## src/rtl/traffic_pkg.sv

```systemverilog
// ============================================================================
// traffic_pkg : shared state codes, grant codes and default timing constants
// Revision    : 1.0
// ============================================================================
`default_nettype none

package traffic_pkg;

  typedef logic [2:0] state_t;

  localparam state_t ST_IDLE  = 3'd0;
  localparam state_t ST_CLEAR = 3'd1;
  localparam state_t ST_EMG_M = 3'd2;
  localparam state_t ST_EMG_S = 3'd3;
  localparam state_t ST_PED   = 3'd4;

  localparam logic [1:0] GR_NONE = 2'd0;
  localparam logic [1:0] GR_MAIN = 2'd1;
  localparam logic [1:0] GR_SIDE = 2'd2;
  localparam logic [1:0] GR_PED  = 2'd3;

  // Defaults in ticks, shared with the light controller
  localparam int unsigned CLEAR_S_DEF    = 3;
  localparam int unsigned MIN_HOLD_S_DEF = 10;
  localparam int unsigned PED_S_DEF      = 15;
  localparam int unsigned CW_DEF         = 8;

endpackage

`default_nettype wire

```

## src/rtl/sched_timer.sv

```systemverilog
// ============================================================================
// sched_timer : loadable tick down-counter, pause freeze, zero-load clamp to 1
// Revision    : 1.0
// ============================================================================
`default_nettype none

module sched_timer #(
  parameter int unsigned CW = 8
) (
  input  logic          clk,
  input  logic          rst_n,
  input  logic          tick,
  input  logic          pause,
  input  logic          load,
  input  logic [CW-1:0] load_val,
  output logic [CW-1:0] cnt,
  output logic          done
);

  logic [CW-1:0] cnt_q, cnt_d;

  always_comb begin
    cnt_d = cnt_q;
    if (load) begin
      cnt_d = (load_val == '0) ? CW'(1) : load_val;
    end else if (tick && !pause && (cnt_q != '0)) begin
      cnt_d = cnt_q - CW'(1);
    end
  end

  always_ff @(posedge clk or negedge rst_n) begin
    if (!rst_n) begin
      cnt_q <= '0;
    end else begin
      cnt_q <= cnt_d;
    end
  end

  // Kept independent of load so the scheduler can base its load on it
  assign done = tick && !pause && (cnt_q == CW'(1));
  assign cnt  = cnt_q;

endmodule

`default_nettype wire

```

## src/rtl/traffic_sched.sv

```systemverilog
// ============================================================================
// traffic_sched : emergency/pedestrian override scheduler with all-red clearance
// Revision      : 1.0
// ============================================================================
`default_nettype none

module traffic_sched
  import traffic_pkg::*;
#(
  parameter int unsigned CLEAR_S    = CLEAR_S_DEF,
  parameter int unsigned MIN_HOLD_S = MIN_HOLD_S_DEF,
  parameter int unsigned PED_S      = PED_S_DEF,
  parameter int unsigned CW         = CW_DEF
) (
  input  logic          clk,
  input  logic          clr_n,
  input  logic          tick,
  input  logic          emg_main,
  input  logic          emg_side,
  input  logic          ped_btn,
  input  logic          pause_in,
  output logic          stopa,
  output logic          stopb,
  output logic          allred,
  output logic          pause_out,
  output logic [1:0]    grant,
  output logic [CW-1:0] remain,
  output logic          ped_ack
);

  state_t        state_q, state_d, next_q, next_d;
  logic          ped_pend_q, ped_pend_d;
  logic          ped_btn_q, ped_btn_d;
  logic          stopa_q, stopa_d, stopb_q, stopb_d, allred_q, allred_d;
  logic          pause_out_q, pause_out_d, ped_ack_q, ped_ack_d;
  logic [1:0]    grant_q, grant_d;
  logic [CW-1:0] remain_q, remain_d;

  logic          load, timer_done, enter_ped, ped_preempt;
  logic [CW-1:0] load_val, cnt;

  sched_timer #(.CW(CW)) u_timer (
    .clk      (clk),
    .rst_n    (clr_n),
    .tick     (tick),
    .pause    (pause_in),
    .load     (load),
    .load_val (load_val),
    .cnt      (cnt),
    .done     (timer_done)
  );

  always_comb begin
    state_d     = state_q;
    next_d      = next_q;
    load        = 1'b0;
    load_val    = '0;
    enter_ped   = 1'b0;
    ped_preempt = 1'b0;
    case (state_q)
      ST_IDLE: begin
        if (emg_main || emg_side || ped_pend_q) begin
          state_d  = ST_CLEAR;
          load     = 1'b1;
          load_val = CW'(CLEAR_S);
          next_d   = emg_main ? ST_EMG_M : (emg_side ? ST_EMG_S : ST_PED);
        end
      end
      ST_CLEAR: begin
        if (timer_done) begin
          state_d = next_q;
          next_d  = ST_IDLE;
          case (next_q)
            ST_EMG_M, ST_EMG_S: begin
              load     = 1'b1;
              load_val = CW'(MIN_HOLD_S);
            end
            ST_PED: begin
              load      = 1'b1;
              load_val  = CW'(PED_S);
              enter_ped = 1'b1;
            end
            ST_IDLE: ;
            default: state_d = ST_IDLE;
          endcase
        end
      end
      ST_EMG_M, ST_EMG_S: begin
        if ((cnt == '0) && !((state_q == ST_EMG_M) ? emg_main : emg_side)) begin
          state_d  = ST_CLEAR;
          next_d   = ST_IDLE;
          load     = 1'b1;
          load_val = CW'(CLEAR_S);
        end
      end
      ST_PED: begin
        // Main-road emergency cuts the crossing short; it is re-queued
        if (emg_main || timer_done) begin
          state_d     = ST_CLEAR;
          next_d      = emg_main ? ST_EMG_M : ST_IDLE;
          load        = 1'b1;
          load_val    = CW'(CLEAR_S);
          ped_preempt = emg_main;
        end
      end
      default: begin
        state_d = ST_IDLE;
        next_d  = ST_IDLE;
      end
    endcase
  end

  always_comb begin
    ped_btn_d   = ped_btn;
    ped_pend_d  = (ped_btn && !ped_btn_q) || (ped_pend_q && !enter_ped) || ped_preempt;
    stopa_d     = (state_q == ST_EMG_S) || (state_q == ST_PED);
    stopb_d     = (state_q == ST_EMG_M);
    allred_d    = (state_q == ST_CLEAR);
    pause_out_d = (state_q == ST_CLEAR) || ((state_q == ST_IDLE) && pause_in);
    ped_ack_d   = (state_q == ST_PED) && (grant_q != GR_PED);
    remain_d    = cnt;
    case (state_q)
      ST_EMG_M: grant_d = GR_MAIN;
      ST_EMG_S: grant_d = GR_SIDE;
      ST_PED:   grant_d = GR_PED;
      default:  grant_d = GR_NONE;
    endcase
  end

  always_ff @(posedge clk or negedge clr_n) begin
    if (!clr_n) begin
      state_q     <= ST_IDLE;
      next_q      <= ST_IDLE;
      ped_pend_q  <= 1'b0;
      ped_btn_q   <= 1'b0;
      stopa_q     <= 1'b0;
      stopb_q     <= 1'b0;
      allred_q    <= 1'b0;
      pause_out_q <= 1'b0;
      ped_ack_q   <= 1'b0;
      grant_q     <= GR_NONE;
      remain_q    <= '0;
    end else begin
      state_q     <= state_d;
      next_q      <= next_d;
      ped_pend_q  <= ped_pend_d;
      ped_btn_q   <= ped_btn_d;
      stopa_q     <= stopa_d;
      stopb_q     <= stopb_d;
      allred_q    <= allred_d;
      pause_out_q <= pause_out_d;
      ped_ack_q   <= ped_ack_d;
      grant_q     <= grant_d;
      remain_q    <= remain_d;
    end
  end

  assign stopa     = stopa_q;
  assign stopb     = stopb_q;
  assign allred    = allred_q;
  assign pause_out = pause_out_q;
  assign grant     = grant_q;
  assign remain    = remain_q;
  assign ped_ack   = ped_ack_q;

endmodule

`default_nettype wire
```

## config.mk

```make
export PLATFORM = asap7
export DESIGN_NAME = traffic_sched
export DESIGN_NICKNAME = d
export VERILOG_FILES = /design/src/rtl/traffic_pkg.sv /design/src/rtl/sched_timer.sv /design/src/rtl/traffic_sched.sv
export SDC_FILE = /design/constraint.sdc
export NUM_CORES = 1
export LEC_CHECK = 0
export BUFFER_PORTS_ARGS = -buffer_cell BUFx2_ASAP7_75t_R
export CAP_MARGIN = 20
export CORE_MARGIN = 1
export CORE_UTILIZATION = 61
export CORNER = TC
export DETAILED_ROUTE_END_ITERATION = 8
export PLACE_DENSITY = 0.95
export REMOVE_ABC_BUFFERS = 1
export SYNTH_ARGS = -nofsm -noshare
export SYNTH_HDL_FRONTEND = slang
export SYNTH_HIERARCHICAL = 1
export SYNTH_MINIMUM_KEEP_SIZE = 0
export SYNTH_SLANG_ARGS = --single-unit
```

## constraint.sdc

```tcl
# times in ps, capacitances in fF
create_clock -name clk -period 835 [get_ports clk]
set_clock_uncertainty 15 [all_clocks]
set_input_delay 41.75 -clock clk [delete_from_list [all_inputs] [get_ports clk]]
set_output_delay 41.75 -clock clk [all_outputs]
set_load 0.5 [all_outputs]
```

==> results of run 1 <==
flip-flops by register name, summed over array words and instances (netlist names), 3 cells and up:
signal	flops
state_q	3
remain	8
u_timer/cnt	8
next_q	3
layout make-up:
class / instances / area [sq um]
clock buffer: 7 / 0.744
clock inverter: 1 / 0.0875
fill: 176 / 8.08
inverter: 39 / 1.75
multi-input combinational: 96 / 10.0
sequential: 30 / 11.4
tap: 44 / 1.28
tie: 38 / 1.66
timing repair buffer: 26 / 1.90
critical path: stages, from the launching register on:
cell and delay (ps):
DFFASRHQNx1 76, INVx1 32, AND4x1 36, AND3x1 45, AND4x2 46, OR3x1 76, INVx1 63, OA211x2 61
AOI211x1 15
where the power goes:
part | internal, mW | total [mW] | leakage, nW | switching [mW]
clock network | 0.0156 | 0.0307 | 0.989 | 0.0151
registers | 0.0615 | 0.0772 | 5.07 | 0.0157
logic | 0.0422 | 0.0863 | 12.1 | 0.0441
total | 0.119 | 0.194 | 18.2 | 0.0749
cells in the final DEF, fill, tap and decap left out, types with 6 or more instances in the layout:
cell,netlist,routed
INVx1,38,38
BUFx2,3,31
DFFASRHQNx1,30,30
TIEHIx1,2,30
AO21x1,11,11
NAND2x1,10,10
OR4x1,9,9
AND3x1,8,8
OR3x1,8,8
TIELOx1,1,8
AND2x2,6,6
metal layers:
metal	track usage (%)	up-vias
M1	-	667
M2	17.1	935
M3	17.0	126
M4	3.07	16
M5	3.09	0
M6	0	0
M7	0	-
kinds of logic after synthesis:
kind of cell | count (synthesis)
XOR/XNOR | 1
buffers and inverters | 45
flip-flops | 30
AO/OA/AOI/OAI | 34
other | 3
AND/OR/NAND/NOR | 61
stage by stage:
| step | instances | hold slack (ps) | setup slack (ps) |
|---|---|---|---|
| floorplan | 203 | 5.59 | 393 |
| global placement | 268 | 33.3 | 362 |
| detailed placement | 268 | 34.1 | 356 |
| CTS | 281 | 0.925 | 355 |
| global route | 281 | 1.42 | 336 |
| finish | 281 | 2.11 | 350 |
worst paths after layout:
check,start,endpoint,slack (ps),cells past startpoint
worst max-delay path,u_timer/cnt[0],u_timer/cnt[3],350,8
worst min-delay path,emg_side,next_q[1],2,3
worst max register to register,u_timer/cnt[0],u_timer/cnt[3],350,8
worst min register to register,next_q[0],next_q[0],45,1
max in group asynchronous,clr_n,next_q[2],767,2
min in group asynchronous,clr_n,u_timer/cnt[2],5,2
==> flow_summary.yaml, run 1 <==
outcome:
  outcome: "finished clean"
setup_path:
  end_kind: "register"
  required_ps: 856
  crit_arrival_ps: 506
  path_max_fanout: 20
  cp-start-kind: "register"
  critical_path_class: "register to register"
sta:
  tightest_slew_ps: 147
  timing.slew.headroom_pct: 54.2
  fin_setup_tns_ps: 0
  min_period_ps: 485
  fmax_mhz: 2060
  drv_slew: 0
  finalSetupViolCount: 0
  hold_viol: 0
  final.period_utilization_pct: 58.1
  rsz0062_at_grt: "false"
clock_tree:
  post_cts_hold_buffer_count: 5
  clk_pin_slew_ps: 32
  cts_tree: "built"
  cts_resized: 0
  post-cts-setup-buffers: 0
  clock_latency_ps: 52
  cts-htree-levels: 2
  cts_buffers: 5
  root_buffer: "BUFx2"
  cts_sinks: 30
  ctsLongestPathBuffers: 2
yosys:
  synth_xor_area_share_pct: 0.674
  yosysMostFrequentCell: "INVx1"
  synth_comb_area_leader: "simple AND/OR/NAND/NOR gates"
  syn_area_per_cell_sq_um: 0.137
  synth_compound_area_share_pct: 16.7
  netlist_top_cells_area: "DFFASRHQNx1 48%, INVx1 7.0%, AO21x1 4.0%"
  synthesis.area_sq_um: 23.8
  yosys_warnings: 33
  ys_top_cells_by_count: "38 x INVx1, 30 x DFFASRHQNx1, 11 x AO21x1, 10 x NAND2x1, 9 x OR4x1"
  ys.flop_type: "DFFASRHQNx1"
  seq_area_frac_synth_pct: 47.8
  synth.top_cell.area_share_pct: 47.8
  async_flop_share_pct: 100
  ys_types: 34
  synthAdderAreaFrac_pct: 0
  synth-seq-cells: 30
  synth_top_area_cell: "DFFASRHQNx1"
  synthCells: 174
  synth-simple-area-share_pct: 24.7
floorplanning:
  num_rows: 22
  die-area_sq_um: 68.0
  initial_core_util_pct: 64.5
  io_pins: 22
  die_h_um: 8.25
  core_sq_um: 36.9
  die_width_um: 8.25
route:
  dr_wl_m3_um: 215
  wl_m2_um: 131
  viasPerCell: 6.21
  vias: 1744
  wl_per_cell_um: 1.47
  wirelength_um: 414
  wl_m4_um: 53
  drt_iter0_drc: 66
  highest_layer: "M5"
  firstDrtPassIters: 3
  drcViolationCount: 0
  ant_nets: 0
pwr:
  irDropWorstVdd_v: 0.00217
  powerDensity_nw_per_um2: 6740
  design_power_total_uw: 194
  p_leak_nw: 18.2
finish:
  antenna_cells: 0
  area_growth_pct: 21.0
  fin_area_sq_um: 28.8
  finish.utilization_pct: 78.1
  drive_above_1_share_pct: 25.3
  nets: 243
job:
  maxCapViolations: 0
grt:
  grt_max_degree: 31
  grt_pass1_vias: 1657
  grt_pass1_wl_um: 706
  grt_overflow_total: 0
  grt_usage_pct: 8.23
placed_design:
  port-buffer-count: 21
  place_hpwl_um: 313
  dpl-instance-area_sq_um: 27.6
  gp_congestion: 0.492
hold_path:
  hold_path_class: "primary input to register"
Note: power is estimated with default switching activity, not from simulation.
==> run 2, diff against run 1 <==
Settings changed: CORE_UTILIZATION 61 to 52, PLACE_DENSITY 0.95 to 0.88.
Clock period 835 ps to 396 ps, I/O delays scaled along.
==> flow_summary.yaml, run 2 (same netlist as run 1, synthesis figures left out) <==
placed_design:
  place_hpwl_um: 316
  gp_congestion: 0.487
  dpl-instance-area_sq_um: 28.4
  post-place-ws_ps: 18.7
  port-buffer-count: 21
  placedCellCount: 280
job:
  maxCapViolations: 0
sta:
  rsz0062_at_grt: "false"
  hold_viol: 5
  holdWs_ps: -2.42
  fmax_mhz: 2610
  setup_slack_ps: 13.1
  min_period_ps: 383
  drv_slew: 0
  finalSetupViolCount: 0
  timing.slew.headroom_pct: 59.6
  final.period_utilization_pct: 96.7
  fin_setup_tns_ps: 0
  tightest_slew_ps: 129
setup_path:
  required_ps: 417
  crit_arrival_ps: 404
  path_max_fanout: 18
  critical_path_class: "register to register"
  reg2reg_setup_slack_ps: 13
  cp-start-kind: "register"
  end_kind: "register"
route:
  viasPerCell: 6.06
  ant_nets: 0
  vias: 1817
  wl_per_cell_um: 1.39
  wirelength_um: 417
  firstDrtPassIters: 2
  drt_iter0_drc: 41
  drcViolationCount: 0
finish:
  stdcell_count: 300
  antenna_cells: 0
  seqCellArea_sq_um: 11.4
  final_cell_mix: "39 x BUFx2, 38 x INVx1, 30 x DFFASRHQNx1, 30 x TIEHIx1, 11 x AO21x1"
  area_growth_pct: 26.5
  fill_cells: 224
  multiInputGateArea_sq_um: 10.0
  layout.cells.most_common: "BUFx2"
  drive_above_1_share_pct: 29.8
  finish.utilization_pct: 69.4
  nets: 258
  fin_area_sq_um: 30.1
floorplanning:
  core_sq_um: 43.4
  die_h_um: 8.77
  num_rows: 24
  die-area_sq_um: 76.8
  die_width_um: 8.77
  initial_core_util_pct: 54.9
  io_pins: 22
clock_tree:
  post_cts_hold_buffer_count: 12
  post-cts-setup-buffers: 0
  cts_buffers: 5
  cts_sinks: 30
  root_buffer: "BUFx2"
  cts-htree-levels: 2
  cts_tree: "built"
  clk_pin_slew_ps: 31
  ctsLongestPathBuffers: 2
  cts_resized: 0
  clock_latency_ps: 51
grt:
  grt_pass1_vias: 1571
  grt_pass1_wl_um: 697
  grt_usage_pct: 7.06
  grt_max_degree: 31
  grt_overflow_total: 0
pwr:
  powerDensity_nw_per_um2: 14200
  design_power_total_uw: 427
  irDropWorstVdd_v: 0.00284
  p_leak_nw: 19.6
outcome:
  outcome: "finished, violations left"
  violations: "hold timing"
hold_path:
  hold_path_class: "primary input to asynchronous set/reset pin"
## run 2: cell count changes in the layout (fill, tap and decap cells not counted), sizes merged
cell and change:
BUF +16, INV -1
## run 2: worst paths after layout
| check | from | endpoint | cells after the start |
|---|---|---|---|
| setup / recovery | u_timer/cnt[5] | u_timer/cnt[1] | 8 |
| setup reg to reg | u_timer/cnt[5] | u_timer/cnt[1] | 8 |
| max in group asynchronous | clr_n | u_timer/cnt[4] | 3 |
| hold reg to reg | u_timer/cnt[7] | remain[7] | 1 |
| min in group clk | ped_btn | ped_btn_q | 4 |
| hold / removal | clr_n | next_q[0] | 3 |
## run 2: layer usage
metal | global-route usage [%] | wire length, um | vias up
M1 | - | - | 697
M2 | 16.5 | 147 | 971
M3 | 13.2 | 206 | 131
M4 | 2.36 | 49 | 18
M5 | 2.58 | 13 | 0
M6 | 0 | 0 | 0
M7 | 0 | 0 | -
## run 2: where the power goes
group / internal [mW] / total [mW] / switching, mW
Combinational: 0.103 / 0.204 / 0.101
Sequential: 0.130 / 0.158 / 0.0285
Clock: 0.0342 / 0.0645 / 0.0303
Total: 0.267 / 0.427 / 0.160
## run 2: final cells by class
cell class | count | share of cell area [%]
multi-input combinational | 96 | 33.3
clock buffer | 8 | 2.71
sequential | 30 | 37.8
inverter | 39 | 5.81
tie | 38 | 5.52
tap | 48 | 4.65
timing repair buffer | 41 | 10.3
## run 2: critical path, stage by stage (launching register included)
cell and delay (ps):
DFFASRHQNx1 81, AND4x1 46, AND3x1 47, AND4x2 46, OR3x1 24, BUFx3 38
OR3x1 25, OA21x2 21, AND3x1 24
==> run 3, diff against run 2 <==
Settings changed: CORE_UTILIZATION 52 to 45, CTS_CLUSTER_DIAMETER set to 20, PLACE_DENSITY 0.88 to 0.68.
==> flow_summary.yaml, run 3 (same netlist as run 1, synthesis figures left out) <==
placed_design:
  post-place-ws_ps: 16.4
  place_hpwl_um: 304
  gp_congestion: 0.510
  placedCellCount: 284
  port-buffer-count: 21
  dpl-instance-area_sq_um: 28.5
grt:
  grt_pass1_wl_um: 680
  grt_max_degree: 31
  grt_pass1_vias: 1576
  m3_usage_pct: 11.2
  grt_overflow_total: 0
  grt_util_m2_pct: 14.7
  busiest_layer: "M2"
  grt_usage_pct: 6.15
  m4_usage_pct: 2.08
setup_path:
  end_kind: "register"
  path_max_fanout: 7
  critical_path_class: "register to register"
  required_ps: 416
  crit_arrival_ps: 399
  cp-start-kind: "register"
finish:
  multiInputGateArea_sq_um: 10.0
  seqCellArea_sq_um: 11.4
  antenna_cells: 0
  drive_above_1_share_pct: 30.0
  fill_cells: 291
  area_growth_pct: 26.8
  finish.utilization_pct: 59.4
  final_cell_mix: "39 x BUFx2, 38 x INVx1, 30 x DFFASRHQNx1, 30 x TIEHIx1, 11 x AO21x1"
  fin_area_sq_um: 30.2
  nets: 259
  stdcell_count: 305
  layout.cells.most_common: "BUFx2"
sta:
  finalSetupViolCount: 0
  hold_viol: 3
  holdWs_ps: -2.56
  final.period_utilization_pct: 95.7
  setup_slack_ps: 17.2
  drv_slew: 0
  timing.slew.headroom_pct: 56.8
  fin_setup_tns_ps: 0
  fmax_mhz: 2640
  tightest_slew_ps: 138
  min_period_ps: 379
  rsz0062_at_grt: "false"
outcome:
  outcome: "finished, violations left"
  violations: "hold timing"
route:
  wirelength_um: 405
  drt_iter0_drc: 32
  wl_per_cell_um: 1.33
  firstDrtPassIters: 3
  viasPerCell: 5.76
  drcViolationCount: 0
  vias: 1758
  ant_nets: 0
pwr:
  design_power_total_uw: 413
  powerDensity_nw_per_um2: 13700
  irDropWorstVdd_v: 0.00263
  p_leak_nw: 19.5
floorplanning:
  core_sq_um: 50.8
  die-area_sq_um: 86.0
  initial_core_util_pct: 46.9
  die_h_um: 9.27
  io_pins: 22
  die_width_um: 9.27
  num_rows: 26
clock_tree:
  clk_pin_slew_ps: 33
  cts_buffers: 5
  cts-htree-levels: 2
  post-cts-setup-buffers: 0
  root_buffer: "BUFx2"
  cts_sinks: 30
  ctsLongestPathBuffers: 2
  cts_tree: "built"
  clock_latency_ps: 52
job:
  maxCapViolations: 0
hold_path:
  hold_path_class: "primary input to asynchronous set/reset pin"
run 3: layout make-up:
type | count | share of cell area, %
repair buffers | 42 | 10.5
tie cells | 38 | 5.51
clock buffers | 6 | 1.79
flip-flops and latches | 30 | 37.7
clock inverters | 2 | 0.483
inverters | 39 | 5.80
multi-input cells | 96 | 33.2
well taps | 52 | 5.02
run 3: per-layer routing:
| metal | up-vias | routed length [um] |
|---|---|---|
| M7 | - | 0 |
| M6 | 0 | 0 |
| M5 | 0 | 13 |
| M4 | 14 | 41 |
| M3 | 104 | 187 |
| M2 | 941 | 162 |
| M1 | 699 | - |
run 3: timing repair:
item | 4_1_cts | 5_1_grt
endpoints found under the hold margin | 37 | 1
gates resized for setup | 0 | 0
hold buffers | 12 | 1
run 3: worst paths after layout:
| check | endpoint | startpoint | depth (start not counted) | slack (ps) |
|---|---|---|---|---|
| setup / recovery | u_timer/cnt[0] | state_q[0] | 9 | 17 |
| hold / removal | u_timer/cnt[0] | clr_n | 3 | -3 |
| setup reg to reg | u_timer/cnt[0] | state_q[0] | 9 | 17 |
| hold reg to reg | remain[7] | u_timer/cnt[7] | 1 | 46 |
| max in group asynchronous | u_timer/cnt[6] | clr_n | 3 | 327 |
| min in group clk | next_q[2] | emg_main | 4 | 3 |
run 3: report_power, final:
| group | switching, mW | leakage, nW | internal [mW] |
|---|---|---|---|
| combinational | 0.0961 | 13.7 | 0.101 |
| sequential | 0.0306 | 5.07 | 0.130 |
| clock | 0.0323 | 0.733 | 0.0233 |
run 3: worst max-delay path, stage by stage (launching register included):
cell and delay [ps]:
DFFASRHQNx1 92, BUFx3 33, NOR2x1 9, AO21x1 29, AO32x1 36, OR3x1 38, OR4x1 40, OR4x1 38
AO21x1 24, OAI21x1 9
